==> src/rtl/switch_conn_ctrl_if.sv <==
// Handshake bundle between the connection controller and its neighbours
// (input port FIFOs, all-or-nothing arbiter, crossbar mux / output ports).
// master: the controller side. slave: the surrounding switch datapath.
// Signals:
//   in_valid/in_dst/in_len : head-of-line packet per input port (FIFO -> ctrl)
//   in_pop                 : one beat consumed from input port i (ctrl -> FIFO)
//   arb_req/arb_dst        : request + destination mask per input (ctrl -> arb)
//   arb_grant              : same-cycle grant from arbiter (arb -> ctrl)
//   out_ready              : output port can take a beat (output -> ctrl)
//   out_valid/out_sel      : beat strobe and mux select per output (ctrl -> xbar)
//   out_busy/xfer_active/starve : status
interface switch_conn_ctrl_if #(
  parameter int LEN_W = 8
);
  logic [3:0]            in_valid;
  logic [3:0][3:0]       in_dst;
  logic [3:0][LEN_W-1:0] in_len;
  logic [3:0]            in_pop;
  logic [3:0]            arb_req;
  logic [3:0][3:0]       arb_dst;
  logic [3:0]            arb_grant;
  logic [3:0]            out_ready;
  logic [3:0]            out_valid;
  logic [3:0][1:0]       out_sel;
  logic [3:0]            out_busy;
  logic [3:0]            xfer_active;
  logic [3:0]            starve;

  modport master (
    input  in_valid, in_dst, in_len, arb_grant, out_ready,
    output in_pop, arb_req, arb_dst, out_valid, out_sel, out_busy,
           xfer_active, starve
  );

  modport slave (
    output in_valid, in_dst, in_len, arb_grant, out_ready,
    input  in_pop, arb_req, arb_dst, out_valid, out_sel, out_busy,
           xfer_active, starve
  );
endinterface

==> src/rtl/switch_conn_ctrl.sv <==
// Connection controller: locks crossbar outputs for whole multi-beat packets,
// presents head-of-line requests to the arbiter and prevents multicast starvation.
// Latency: grant taken at edge T, lock visible and first beat possible in T+1.
// Backpressure: a port pops only when every output it holds has out_ready
// (all-or-nothing multicast); beats stall otherwise.
// Ports: clk, rst_n (async active-low), bus (switch_conn_ctrl_if.master).
module switch_conn_ctrl #(
  parameter int LEN_W    = 8,
  parameter int MAX_WAIT = 16
) (
  input  logic               clk,
  input  logic               rst_n,
  switch_conn_ctrl_if.master bus
);

  localparam int WW = $clog2(MAX_WAIT + 1);

  typedef enum logic [1:0] {
    ST_IDLE = 2'd0,
    ST_WAIT = 2'd1,
    ST_XFER = 2'd2
  } state_e;

  state_e           st_q    [4];
  logic [LEN_W-1:0] cnt_q   [4];
  logic [WW-1:0]    wait_q  [4];
  logic [3:0]       busy_q, busy_d;
  logic [1:0]       owner_q [4];
  logic [1:0]       owner_d [4];

  logic [3:0] lock_mask [4];
  logic [3:0] starve_w;
  logic [3:0] elig_w;
  logic [3:0] pop_w;
  logic [3:0] done_w;
  logic [3:0] gnt_ok_w;
  logic [3:0] claim_w;
  logic       res_vld_w;
  logic [1:0] res_idx_w;
  logic [3:0] res_mask_w;

  always_comb begin
    starve_w   = '0;
    elig_w     = '0;
    pop_w      = '0;
    done_w     = '0;
    gnt_ok_w   = '0;
    claim_w    = '0;
    res_vld_w  = 1'b0;
    res_idx_w  = '0;
    res_mask_w = '0;
    busy_d     = busy_q;
    for (int i = 0; i < 4; i++) begin
      owner_d[i]   = owner_q[i];
      lock_mask[i] = '0;
    end

    // Outputs currently held by each input (empty for a discarded dst=0 packet).
    for (int i = 0; i < 4; i++) begin
      for (int j = 0; j < 4; j++) begin
        lock_mask[i][j] = busy_q[j] && (owner_q[j] == 2'(i));
      end
      starve_w[i] = (wait_q[i] == WW'(MAX_WAIT));
    end

    // Lowest-index starving port reserves its destination set; scanning
    // downwards leaves the lowest index as the final winner.
    for (int i = 3; i >= 0; i--) begin
      if (starve_w[i]) begin
        res_vld_w  = 1'b1;
        res_idx_w  = 2'(i);
        res_mask_w = bus.in_dst[i];
      end
    end

    for (int i = 0; i < 4; i++) begin
      elig_w[i] = rst_n && bus.in_valid[i] && (st_q[i] != ST_XFER)
               && (bus.in_dst[i] != 4'b0)
               && ((bus.in_dst[i] & busy_q) == 4'b0)
               && !(res_vld_w && (res_idx_w != 2'(i))
                    && ((bus.in_dst[i] & res_mask_w) != 4'b0));
      // All held outputs must be ready; an empty mask pops unconditionally.
      pop_w[i]  = (st_q[i] == ST_XFER)
               && ((bus.out_ready | ~lock_mask[i]) == 4'hF);
      done_w[i] = pop_w[i] && (cnt_q[i] == LEN_W'(1));
    end

    // Grants to ineligible ports, or overlapping a lower-index grant taken
    // this cycle, are dropped so an output can never get two owners.
    for (int i = 0; i < 4; i++) begin
      gnt_ok_w[i] = bus.arb_grant[i] && elig_w[i]
                 && ((bus.in_dst[i] & claim_w) == 4'b0);
      if (gnt_ok_w[i]) claim_w = claim_w | bus.in_dst[i];
    end

    for (int i = 0; i < 4; i++) begin
      if (done_w[i]) busy_d = busy_d & ~lock_mask[i];
    end
    for (int i = 0; i < 4; i++) begin
      for (int j = 0; j < 4; j++) begin
        if (gnt_ok_w[i] && bus.in_dst[i][j]) begin
          busy_d[j]  = 1'b1;
          owner_d[j] = 2'(i);
        end
      end
    end
  end

  always_comb begin
    for (int i = 0; i < 4; i++) begin
      bus.arb_dst[i]     = elig_w[i] ? bus.in_dst[i] : 4'b0;
      bus.out_sel[i]     = owner_q[i];
      bus.out_valid[i]   = busy_q[i] && pop_w[owner_q[i]];
      bus.xfer_active[i] = (st_q[i] == ST_XFER);
    end
  end

  assign bus.in_pop   = pop_w;
  assign bus.arb_req  = elig_w;
  assign bus.out_busy = busy_q;
  assign bus.starve   = starve_w;

  always_ff @(posedge clk or negedge rst_n) begin
    if (!rst_n) begin
      busy_q <= '0;
      for (int i = 0; i < 4; i++) begin
        st_q[i]    <= ST_IDLE;
        cnt_q[i]   <= '0;
        wait_q[i]  <= '0;
        owner_q[i] <= '0;
      end
    end else begin
      busy_q <= busy_d;
      for (int i = 0; i < 4; i++) begin
        owner_q[i] <= owner_d[i];
        case (st_q[i])
          ST_XFER: begin
            if (pop_w[i]) begin
              if (cnt_q[i] == LEN_W'(1)) begin
                st_q[i]  <= ST_IDLE;
                cnt_q[i] <= '0;
              end else begin
                cnt_q[i] <= cnt_q[i] - LEN_W'(1);
              end
            end
          end
          default: begin
            // dst=0 packets skip arbitration and drain with no outputs locked.
            if ((bus.in_valid[i] && (bus.in_dst[i] == 4'b0)) || gnt_ok_w[i]) begin
              st_q[i]   <= ST_XFER;
              cnt_q[i]  <= (bus.in_len[i] == '0) ? LEN_W'(1) : bus.in_len[i];
              wait_q[i] <= '0;
            end else if (bus.in_valid[i]) begin
              st_q[i] <= ST_WAIT;
              if (wait_q[i] != WW'(MAX_WAIT)) wait_q[i] <= wait_q[i] + WW'(1);
            end else begin
              st_q[i]   <= ST_IDLE;
              wait_q[i] <= '0;
            end
          end
        endcase
      end
    end
  end

endmodule

==> src/flat_wrapper.sv <==
// flat-port wrapper written by rule: the top's interface ports become plain ports
module switch_conn_ctrl_flat 
#(
  parameter int LEN_W    = 8,
  parameter int MAX_WAIT = 16
)
  (clk, rst_n, bus_in_valid, bus_in_dst, bus_in_len, bus_arb_grant, bus_out_ready, bus_in_pop, bus_arb_req, bus_arb_dst, bus_out_valid, bus_out_sel, bus_out_busy, bus_xfer_active, bus_starve);
  switch_conn_ctrl_if #(.LEN_W(LEN_W)) bus_i ();
  input  logic clk;
  input  logic rst_n;
  input wire logic [$bits(bus_i.in_valid)-1:0] bus_in_valid;
  input wire logic [$bits(bus_i.in_dst)-1:0] bus_in_dst;
  input wire logic [$bits(bus_i.in_len)-1:0] bus_in_len;
  input wire logic [$bits(bus_i.arb_grant)-1:0] bus_arb_grant;
  input wire logic [$bits(bus_i.out_ready)-1:0] bus_out_ready;
  output wire logic [$bits(bus_i.in_pop)-1:0] bus_in_pop;
  output wire logic [$bits(bus_i.arb_req)-1:0] bus_arb_req;
  output wire logic [$bits(bus_i.arb_dst)-1:0] bus_arb_dst;
  output wire logic [$bits(bus_i.out_valid)-1:0] bus_out_valid;
  output wire logic [$bits(bus_i.out_sel)-1:0] bus_out_sel;
  output wire logic [$bits(bus_i.out_busy)-1:0] bus_out_busy;
  output wire logic [$bits(bus_i.xfer_active)-1:0] bus_xfer_active;
  output wire logic [$bits(bus_i.starve)-1:0] bus_starve;
  assign bus_i.in_valid = bus_in_valid;
  assign bus_i.in_dst = bus_in_dst;
  assign bus_i.in_len = bus_in_len;
  assign bus_i.arb_grant = bus_arb_grant;
  assign bus_i.out_ready = bus_out_ready;
  assign bus_in_pop = bus_i.in_pop;
  assign bus_arb_req = bus_i.arb_req;
  assign bus_arb_dst = bus_i.arb_dst;
  assign bus_out_valid = bus_i.out_valid;
  assign bus_out_sel = bus_i.out_sel;
  assign bus_out_busy = bus_i.out_busy;
  assign bus_xfer_active = bus_i.xfer_active;
  assign bus_starve = bus_i.starve;
  switch_conn_ctrl #(.LEN_W(LEN_W), .MAX_WAIT(MAX_WAIT)) u_core (.clk(clk), .rst_n(rst_n), .bus(bus_i));
endmodule
==> config.mk <==
export PLATFORM = asap7
export DESIGN_NAME = switch_conn_ctrl_flat
export DESIGN_NICKNAME = d
export VERILOG_FILES = /design/src/rtl/switch_conn_ctrl_if.sv /design/src/rtl/switch_conn_ctrl.sv /design/src/flat_wrapper.sv
export SDC_FILE = /design/constraint.sdc
export NUM_CORES = 1
export LEC_CHECK = 0
export BUFFER_PORTS_ARGS = -buffer_cell BUFx2_ASAP7_75t_R
export CORE_MARGIN = 0.5
export CORE_UTILIZATION = 45
export CORNER = TC
export DETAILED_ROUTE_END_ITERATION = 6
export GPL_ROUTABILITY_DRIVEN = 1
export GPL_TIMING_DRIVEN = 0
export PLACE_DENSITY = 0.74
export RECOVER_POWER = 50
export SYNTH_ARGS = -nofsm -noshare
export SYNTH_HDL_FRONTEND = slang
export SYNTH_SLANG_ARGS = --single-unit
==> constraint.sdc <==
# times in ps, capacitances in fF
create_clock -name clk -period 765 [get_ports clk]
set_clock_uncertainty 20 [all_clocks]
set_input_delay 153 -clock clk [delete_from_list [all_inputs] [get_ports clk]]
set_output_delay 153 -clock clk [all_outputs]
set_load 1 [all_outputs]
==> results.py, run 1 <==
metrics = {
    "outcome": {
        "status": "finished clean",
    },
    "sta": {
        "clock.fmax_mhz": 1530,
        "setup_viol": 0,
        "slew_violations": 0,
        "holdWs_ps": 40.4,
        "rsz0062_at_grt": "no",
        "fin_crit_sh_pct": 85.3,
        "hold_viol_final": 0,
        "worstMarginPinSlew_ps": 132,
        "relSlewSlack_pct": 58.6,
        "worst_slack_ps": 113,
        "tns_ps": 0,
        "finalCriticalPeriod_ps": 652,
    },
    "detailed_routing": {
        "first_pass_iters": 5,
        "drc": 0,
        "ant_nets": 0,
        "wl_m4_microns": 261,
        "detailroute.via_count": 7821,
        "wl_m2_microns": 769,
        "drtIter0Drc": 206,
        "wirelength_microns": 2170,
        "wl_m3_microns": 1100,
        "avgRoutedWirePerCell_microns": 2.15,
        "avgViaCountPerCell": 7.72,
    },
    "floorplanning": {
        "die_y_microns": 15.0,
        "start_util_pct": 45.9,
        "ios": 110,
        "dieArea_sq_um": 224,
        "placementRows": 51,
        "die_w_microns": 15.0,
        "core_sq_um": 192,
    },
    "synthesis": {
        "synthArstFlopShare_pct": 100,
        "synth_comb_area_leader": "compound AO/OA/AOI/OAI gates",
        "ys_top_cells_by_area": "DFFASRHQNx1 (31%), AND3x1 (5.8%), AO21x1 (5.5%), AND2x2 (5.3%), INVx1 (4.8%)",
        "synthXorXnorAreaFrac_pct": 0.547,
        "seq_area_frac_synth_pct": 31.0,
        "yosysUniqueCellTypes": 41,
        "syn_inst": 723,
        "yosys_warnings": 1,
        "avgSynthCellArea_sq_um": 0.122,
        "synthAdderAreaFrac_pct": 0,
        "synthSimpleGateAreaFrac_pct": 28.7,
        "synth_area_sq_um": 88.0,
        "synth_largest_area_cell": "DFFASRHQNx1",
        "synth_ff_type": "DFFASRHQNx1",
        "synth-seq-cells": 72,
        "synth-compound-area-share_pct": 30.5,
        "synth_top_area_share_pct": 31.0,
    },
    "setup_path": {
        "rr_worst_depth": 14,
        "cp_max_fo": 28,
        "r2r_end": "u_core.cnt_q[0]$_DFFE_PN0P_",
        "r2r_slack_ps": 143,
        "path_cells": "BUFx2, BUFx2, BUFx2, OA211x2, OA211x2, BUFx2, AND2x2, BUFx2",
        "slowest_stage": "BUFx2",
        "worst_setup_path_start_kind": "primary input",
        "critical_path.max_stage_delay_ps": 74,
        "end_kind": "primary output",
        "required_ps": 592,
        "crit_type": "in -> out",
        "r2r-start": "u_core.wait_q[10]$_DFFE_PN0P_",
        "arrival_ps": 479,
        "worst_path_most_repeated_cell": "BUFx2",
    },
    "clocking": {
        "cts_root_buf": "BUFx4",
        "cts.sinks": 72,
        "path_clk_slew_ps": 24,
        "cts_buffer_depth": 2,
        "cts_tree": "built",
        "postCtsSetupRepairBufs": 0,
        "cts_hold_buffers": 0,
        "numCtsBuffers": 9,
        "htreeDepth": 3,
        "insertion_delay_ps": 65,
        "cts_resized": 0,
    },
    "global_routing": {
        "grt_busiest_layer": "M2",
        "grt_pass1_wl_microns": 3370,
        "globalRouteTotalUtil_pct": 11.6,
        "use_m2_pct": 27.5,
        "grt_util_m3_pct": 23.9,
        "grt_use_m4_pct": 2.89,
        "grt_pass1_vias": 6927,
        "grt_max_degree": 31,
        "overflow": 0,
    },
    "final_layout": {
        "multi_input_area_sq_um": 52.5,
        "layout_common_cells": "BUFx2 (143), INVx1 (97), DFFASRHQNx1 (72), TIEHIx1 (72), AND3x1 (58)",
        "stdcell_count": 1013,
        "drive_gt1_share_pct": 34.5,
        "final_nets": 968,
        "final_common_cell": "BUFx2",
        "antenna_cells": 0,
        "ff_latch_area_sq_um": 27.3,
        "area_growth_pct": 17.6,
        "nFillCells": 1097,
    },
    "hold_path": {
        "hp-class": "reg -> reg",
        "min_to": "u_core.cnt_q[25]$_DFFE_PN0P_",
        "hold_depth": 1,
        "hp-start": "u_core.cnt_q[25]$_DFFE_PN0P_",
    },
    "job": {
        "cap_viol_max_count": 0,
    },
    "pwr": {
        "p_int_mw": 0.345,
        "power.share.sequential_pct": 35.6,
        "p_clk_share_pct": 13.7,
        "power_mw": 0.588,
        "switchingPower_mw": 0.243,
        "powerDensity_mw_per_mm2": 5690,
        "ir_drop_mv": 1.66,
        "swShare_pct": 41.3,
        "p_leak_nw": 81.6,
        "p_comb_share_pct": 50.7,
    },
    "placed_design": {
        "port_buffers": 98,
        "gp_routability_congestion": 0.596,
        "post-dp-hpwl_microns": 1690,
        "placed_cells": 997,
        "post-place-ws_ps": 111,
    },
}
cell families (layout without fill, tap and decap cells):
group           Yosys count  in the layout
other cells               1             72
buf+inv                 146            263
simple gates            274            274
flops                    72             72
xor+xnor                  3              3
compound gates          227            227
registers in the layout, summed over array words and instances (netlist names):
| name | flops |
|---|---|
| u_core.st_q | 8 |
| u_core.wait_q | 20 |
| u_core.bus.out_busy | 4 |
| u_core.cnt_q | 32 |
| u_core.bus.out_sel | 8 |
through the flow:
step	cell area [sq um]	utilization [%]
floorplan	91.1	-
global placement	101	52.7
detailed placement	102	53.2
CTS	104	54.2
global route	103	53.9
finish	103	53.9
how the worst max path moves through the flow:
stage	startpoint	end	slack, ps	cells past startpoint
floorplan	bus_in_dst[0]	u_core.cnt_q[0]$_DFFE_PN0P_	159	13
finish	rst_n	bus_arb_dst[15]	113	8
detailed placement	rst_n	u_core.cnt_q[0]$_DFFE_PN0P_	111	13
global placement	rst_n	u_core.cnt_q[0]$_DFFE_PN0P_	-13	11
CTS	u_core.wait_q[10]$_DFFE_PN0P_	bus_arb_dst[15]	124	11
global route	rst_n	u_core.cnt_q[0]$_DFFE_PN0P_	97	13
synthesized netlist by cell type, types with 3 or more instances:
| master | n |
|---|---|
| AND2x2 | 53 |
| AND3x1 | 58 |
| AND4x1 | 22 |
| AND4x2 | 3 |
| AND5x1 | 4 |
| AO211x2 | 3 |
| AO21x1 | 55 |
| AO221x1 | 9 |
| AO22x1 | 10 |
| AO32x1 | 9 |
| AOI211x1 | 6 |
| AOI21x1 | 26 |
| AOI22x1 | 10 |
| BUFx2 | 40 |
| BUFx3 | 5 |
| DFFASRHQNx1 | 72 |
| INVx1 | 96 |
| NAND2x1 | 41 |
| NOR2x1 | 14 |
| OA211x2 | 27 |
| OA21x2 | 33 |
| OA22x2 | 6 |
| OAI21x1 | 15 |
| OAI22x1 | 11 |
| OR2x2 | 13 |
| OR3x1 | 29 |
| OR4x1 | 29 |
| OR5x1 | 4 |
per-layer routing:
| layer | vias up | part of all wire (%) |
|---|---|---|
| M2 | 4233 | 35 |
| M6 | 0 | 0 |
| M7 | - | 0 |
| M5 | 2 | 2.0 |
| M3 | 612 | 50 |
| M1 | 2890 | - |
| M4 | 84 | 12 |
critical path: cells and delay by family:
kind / cells / cell delay (ps)
compound gates: 2 / 98
buf+inv: 5 / 192
simple gates: 1 / 25
power groups by stage:
stage	Sequential [mW]	Combinational (mW)	Clock (mW)
after detailed placement	0.212	0.297	0
after CTS	0.209	0.298	0.0819
after global placement	0.211	0.294	0
after global routing	0.213	0.313	0.0853
after floorplan	0.204	0.243	0
final	0.209	0.298	0.0808
layout make-up:
class	count	share of cell area (%)
Buffer	47	3.52
Clock buffer	15	1.69
Clock inverter	1	0.0705
Inverter	99	4.24
Multi-Input combinational cell	504	50.8
Sequential cell	72	26.4
Tap cell	102	2.88
Tie cell	72	3.04
Timing Repair Buffer	101	7.36
Note: power is estimated with default switching activity, not from simulation.
==> run 2: changes to the inputs <==
- CELL_PAD_IN_SITES_DETAIL_PLACEMENT: default -> 0
- CELL_PAD_IN_SITES_GLOBAL_PLACEMENT: default -> 2
- CORE_UTILIZATION: 45 -> 37
- PLACE_DENSITY: 0.74 -> 0.9
==> run 2 against run 1 <==
Compared with the run above: clock power is 2% higher; critical endpoint is now bus_arb_dst[13]; largest power group unchanged; first-iteration DRC count shrank 7.8%; critical path depth is 1 lower; final cell count increased by 0.79%; non-clock buffer count decreased by 2; global-route usage down 1.1 points; combinational power about the same; clock-buffer cell count fell by 2; utilization fell by 9.4 points; worst hold slack got worse by 0.99 ps.
==> results.py, run 2 (synthesis gave the netlist of run 1 again) <==
metrics = {
    "detailed_routing": {
        "first_pass_iters": 4,
        "avgRoutedWirePerCell_microns": 2.29,
        "wirelength_microns": 2340,
        "ant_nets": 0,
        "drc": 0,
        "drtIter0Drc": 190,
        "avgViaCountPerCell": 7.59,
        "detailroute.via_count": 7753,
    },
    "placed_design": {
        "post-dp-hpwl_microns": 1790,
        "gp_routability_congestion": 0.560,
        "port_buffers": 98,
        "placed_cells": 1005,
        "post-place-ws_ps": 105,
    },
    "sta": {
        "worstMarginPinSlew_ps": 189,
        "setup_viol": 0,
        "relSlewSlack_pct": 40.9,
        "slew_violations": 0,
        "hold_viol_final": 0,
        "holdWs_ps": 39.4,
        "finalCriticalPeriod_ps": 691,
        "rsz0062_at_grt": "no",
        "fin_crit_sh_pct": 90.4,
        "tns_ps": 0,
        "worst_slack_ps": 73.5,
        "clock.fmax_mhz": 1450,
    },
    "setup_path": {
        "r2r_slack_ps": 117,
        "end_kind": "primary output",
        "rr_worst_depth": 14,
        "arrival_ps": 519,
        "path_cells": "BUFx2, BUFx2, OA211x2, OA211x2, BUFx2, AND2x2, BUFx2",
        "r2r_end": "u_core.cnt_q[0]$_DFFE_PN0P_",
        "required_ps": 592,
        "worst_path_most_repeated_cell": "BUFx2",
        "r2r-start": "u_core.wait_q[10]$_DFFE_PN0P_",
        "slowest_stage": "BUFx2",
        "endpoint": "bus_arb_dst[13]",
        "crit_type": "in -> out",
        "cp_max_fo": 39,
        "cp_num_cells": 7,
        "path_buf_inv": 4,
        "worst_setup_path_start_kind": "primary input",
        "cp-startpoint": "rst_n",
        "cp_top_family": "buffers and inverters",
        "critical_path.max_stage_delay_ps": 100,
    },
    "final_layout": {
        "drive_gt1_share_pct": 34.1,
        "antenna_cells": 0,
        "area_growth_pct": 17.4,
        "ff_latch_area_sq_um": 27.3,
        "layout_common_cells": "BUFx2 (140), INVx1 (97), DFFASRHQNx1 (72), TIEHIx1 (72), AND3x1 (58)",
        "final_nets": 966,
        "largestRegisters": "u_core.cnt_q: 32 flops, u_core.wait_q: 20 flops",
        "largest_register_ffs": 32,
        "final_common_cell": "BUFx2",
        "multi_input_area_sq_um": 52.5,
        "top_register": "u_core.cnt_q",
        "nFillCells": 1305,
        "stdcell_count": 1021,
    },
    "floorplanning": {
        "core_sq_um": 232,
        "start_util_pct": 37.9,
        "placementRows": 56,
        "die_w_microns": 16.4,
        "die_y_microns": 16.4,
        "dieArea_sq_um": 270,
        "ios": 110,
    },
    "clocking": {
        "cts_root_buf": "BUFx4",
        "cts_buffer_depth": 2,
        "htreeDepth": 3,
        "cts_hold_buffers": 0,
        "cts.sinks": 72,
        "postCtsSetupRepairBufs": 0,
        "path_clk_slew_ps": 26,
        "numCtsBuffers": 9,
        "cts_resized": 0,
        "cts_tree": "built",
        "insertion_delay_ps": 66,
    },
    "pwr": {
        "powerDensity_mw_per_mm2": 5730,
        "power_mw": 0.591,
        "p_leak_nw": 81.0,
        "ir_drop_mv": 1.45,
    },
    "global_routing": {
        "overflow": 0,
        "grt_max_degree": 40,
        "grt_pass1_vias": 6960,
        "globalRouteTotalUtil_pct": 10.5,
        "grt_pass1_wl_microns": 3580,
    },
    "hold_path": {
        "hp-class": "reg -> reg",
    },
    "outcome": {
        "status": "finished clean",
    },
    "job": {
        "cap_viol_max_count": 0,
    },
}
-- run 2: changes by cell type in the layout (fill, tap and decap cells not counted) --
cell     previous run  this run
BUFx2             143       140
AND4x1             23        24
AND4x2              2         1
BUFx10              3         2
BUFx16f             1         0
BUFx8               0         1
INVx4               1         2
INVx5               0         1
NAND2x1            41        42
NAND2x2             2         1
-- run 2: layout make-up --
class | count | share of cell area, %
well taps | 112 | 3.16
repair buffers | 99 | 6.99
inverters | 99 | 4.25
plain buffers | 47 | 3.53
tie cells | 72 | 3.05
multi-input cells | 504 | 50.8
clock buffers | 13 | 1.52
clock inverters | 3 | 0.254
flip-flops and latches | 72 | 26.4
-- run 2: per-stage QoR --
step	utilization (%)	cell area, sq um
floorplan	-	91.1
global placement	43.8	101
detailed placement	44.0	102
CTS	44.7	104
global route	44.5	103
finish	44.5	103
-- run 2: how the worst min path moves through the flow --
| stage | depth (start not counted) | end | slack (ps) | from |
|---|---|---|---|---|
| floorplan | 1 | u_core.cnt_q[7]$_DFFE_PN0P_ | 37 | u_core.cnt_q[7]$_DFFE_PN0P_ |
| global placement | 1 | u_core.cnt_q[19]$_DFFE_PN0P_ | 40 | u_core.cnt_q[19]$_DFFE_PN0P_ |
| detailed placement | 1 | u_core.cnt_q[7]$_DFFE_PN0P_ | 40 | u_core.cnt_q[7]$_DFFE_PN0P_ |
| CTS | 1 | u_core.cnt_q[7]$_DFFE_PN0P_ | 39 | u_core.cnt_q[7]$_DFFE_PN0P_ |
| global route | 1 | u_core.cnt_q[7]$_DFFE_PN0P_ | 41 | u_core.cnt_q[7]$_DFFE_PN0P_ |
| finish | 1 | u_core.cnt_q[7]$_DFFE_PN0P_ | 39 | u_core.cnt_q[7]$_DFFE_PN0P_ |
-- run 2: routing by layer --
layer	share of wire [%]	wire length (microns)	GRT usage [%]
M2	40	944	25.8
M3	48	1130	21.0
M4	8.7	203	2.35
M5	2.6	60	2.29
M6	0	0	0
M7	0	0	0
-- run 2: report_power, final --
part	internal (mW)	leakage, nW	total [mW]	switching, mW
clock	0.0396	2.30	0.0825	0.0429
sequential	0.160	12.2	0.210	0.0496
combinational	0.143	66.5	0.299	0.156
total	0.343	81.0	0.591	0.249
==> run 3: changes to the inputs <==
- PLACE_DENSITY: 0.9 -> 0.93
==> run 3 against run 2 <==
Compared with the run above: utilization up 0.11 points; sequential share of layout area down 0.067 points; via count fell by 1.3%; maximum frequency increased by 3.0%; combinational power about the same; worst hold slack gained 1.2 ps; final cell count did not move; global-route usage decreased by 0.36 points; die area stayed put; wire length fell by 3.1%; flip-flop and latch count did not move; critical path type is now in -> reg; largest power group unchanged.
==> results.py, run 3 (synthesis gave the netlist of run 1 again) <==
metrics = {
    "final_layout": {
        "largestRegisters": "u_core.cnt_q: 32 flops, u_core.wait_q: 20 flops",
        "layout_common_cells": "BUFx2 (139), INVx1 (97), DFFASRHQNx1 (72), TIEHIx1 (72), AND3x1 (58)",
        "largest_register_ffs": 32,
        "drive_gt1_share_pct": 34.3,
        "area_growth_pct": 17.7,
        "finish.instance_area_sq_um": 104,
        "final_nets": 966,
        "post-route-util_pct": 44.6,
        "final_common_cell": "BUFx2",
        "antenna_cells": 0,
        "top_register": "u_core.cnt_q",
    },
    "sta": {
        "finalCriticalPeriod_ps": 671,
        "setup_viol": 0,
        "worstMarginPinSlew_ps": 183,
        "slew_violations": 0,
        "hold_viol_final": 0,
        "clock.fmax_mhz": 1490,
        "rsz0062_at_grt": "no",
        "worst_slack_ps": 93.7,
        "fin_crit_sh_pct": 87.8,
        "relSlewSlack_pct": 42.9,
    },
    "pwr": {
        "power.share.sequential_pct": 35.8,
        "p_clk_share_pct": 13.0,
        "p_comb_share_pct": 51.2,
        "ir_drop_mv": 1.40,
        "swShare_pct": 42.9,
        "p_leak_nw": 81.4,
        "p_int_mw": 0.334,
        "switchingPower_mw": 0.252,
        "powerDensity_mw_per_mm2": 5660,
        "power_mw": 0.586,
    },
    "global_routing": {
        "grt_pass1_wl_microns": 3480,
        "globalRouteTotalUtil_pct": 10.2,
        "overflow": 0,
        "grt_pass1_vias": 6871,
        "grt_max_degree": 42,
    },
    "floorplanning": {
        "die_y_microns": 16.4,
        "placementRows": 56,
        "start_util_pct": 37.9,
        "die_w_microns": 16.4,
        "dieArea_sq_um": 270,
        "ios": 110,
        "core_sq_um": 232,
    },
    "setup_path": {
        "slowest_stage": "BUFx2",
        "end_kind": "register",
        "cp_max_fo": 41,
        "arrival_ps": 698,
        "crit_type": "in -> reg",
        "worst_path_most_repeated_cell": "AND4x1",
        "path_cells": "BUFx2, BUFx24, AND4x1, AND2x2, AND4x1, OR3x1, AND4x2, AND3x1, BUFx6f, AOI221x1, AOI211x1, AO32x1",
        "critical_path.max_stage_delay_ps": 75,
        "required_ps": 792,
        "worst_setup_path_start_kind": "primary input",
    },
    "outcome": {
        "status": "finished clean",
    },
    "detailed_routing": {
        "ant_nets": 0,
        "first_pass_iters": 4,
        "wirelength_microns": 2270,
        "detailroute.via_count": 7651,
        "avgRoutedWirePerCell_microns": 2.22,
        "avgViaCountPerCell": 7.49,
        "drc": 0,
        "drtIter0Drc": 202,
    },
    "clocking": {
        "postCtsSetupRepairBufs": 0,
        "insertion_delay_ps": 66,
        "htreeDepth": 3,
        "numCtsBuffers": 9,
        "cts.sinks": 72,
        "cts_root_buf": "BUFx4",
        "cts_buffer_depth": 2,
        "cts_resized": 0,
        "path_clk_slew_ps": 25,
        "cts_tree": "built",
        "cts_hold_buffers": 0,
    },
    "placed_design": {
        "gp_routability_congestion": 0.558,
        "post-dp-hpwl_microns": 1750,
        "place_area_sq_um": 102,
        "port_buffers": 98,
        "post-place-ws_ps": 66.5,
    },
    "hold_path": {
        "hp-class": "reg -> reg",
    },
    "job": {
        "cap_viol_max_count": 0,
    },
}
[run 3: final timing paths]
path	startpoint	slack, ps	endpoint	depth (start not counted)
min in group asynchronous	rst_n	92	u_core.cnt_q[13]$_DFFE_PN0P_	1
setup reg to reg	u_core.wait_q[10]$_DFFE_PN0P_	135	u_core.cnt_q[0]$_DFFE_PN0P_	14
hold / removal	u_core.cnt_q[25]$_DFFE_PN0P_	41	u_core.cnt_q[25]$_DFFE_PN0P_	1
setup / recovery	rst_n	94	u_core.cnt_q[0]$_DFFE_PN0P_	12
hold reg to reg	u_core.cnt_q[25]$_DFFE_PN0P_	41	u_core.cnt_q[25]$_DFFE_PN0P_	1
max in group asynchronous	rst_n	517	u_core.wait_q[15]$_DFFE_PN0P_	2
[run 3: worst max-delay path, delay by kind of cell]
| kind | cells | cell delay, ps |
|---|---|---|
| AO/OA/AOI/OAI | 3 | 142 |
| buffers and inverters | 3 | 158 |
| AND/OR/NAND/NOR | 6 | 217 |
[run 3: per-stage QoR]
stage	setup TNS, ps	hold WS [ps]	std cells
after global routing	0	41.0	1021
after global placement	-40.7	40.0	1004
after detailed placement	0	39.9	1005
final	0	40.6	1021
after floorplan	0	36.8	794
after CTS	0	39.8	1021
[run 3: power groups by stage]
stage          clock network [mW]  logic (mW)  registers (mW)
2_1_floorplan                   0       0.243           0.204
3_3_place_gp                    0       0.297           0.213
3_5_place_dp                    0       0.299           0.212
4_1_cts                    0.0776       0.300           0.209
5_1_grt                    0.0811       0.315           0.213
6_report                   0.0762       0.300           0.210
[run 3: metal layers]
layer  share of wire (%)  GRT usage, %  vias up  wire length (microns)
M2                    40          25.8     4211                    909
M6                     0             0        0                      0
M4                   9.4          1.99       70                    213
M1                     -             -     2886                      -
M3                    48          20.1      484                   1100
M7                     0             0        -                      0
M5                   2.2          1.76        0                     50
[run 3: layout make-up]
class                   count  area [sq um]
multi-input cells         504          52.5
well taps                 112          3.27
fillers                  1306           128
clock buffers              11          1.17
plain buffers              47          3.65
repair buffers             99          7.58
clock inverters             5         0.496
flip-flops and latches     72          27.3
tie cells                  72          3.15
inverters                  99          4.39
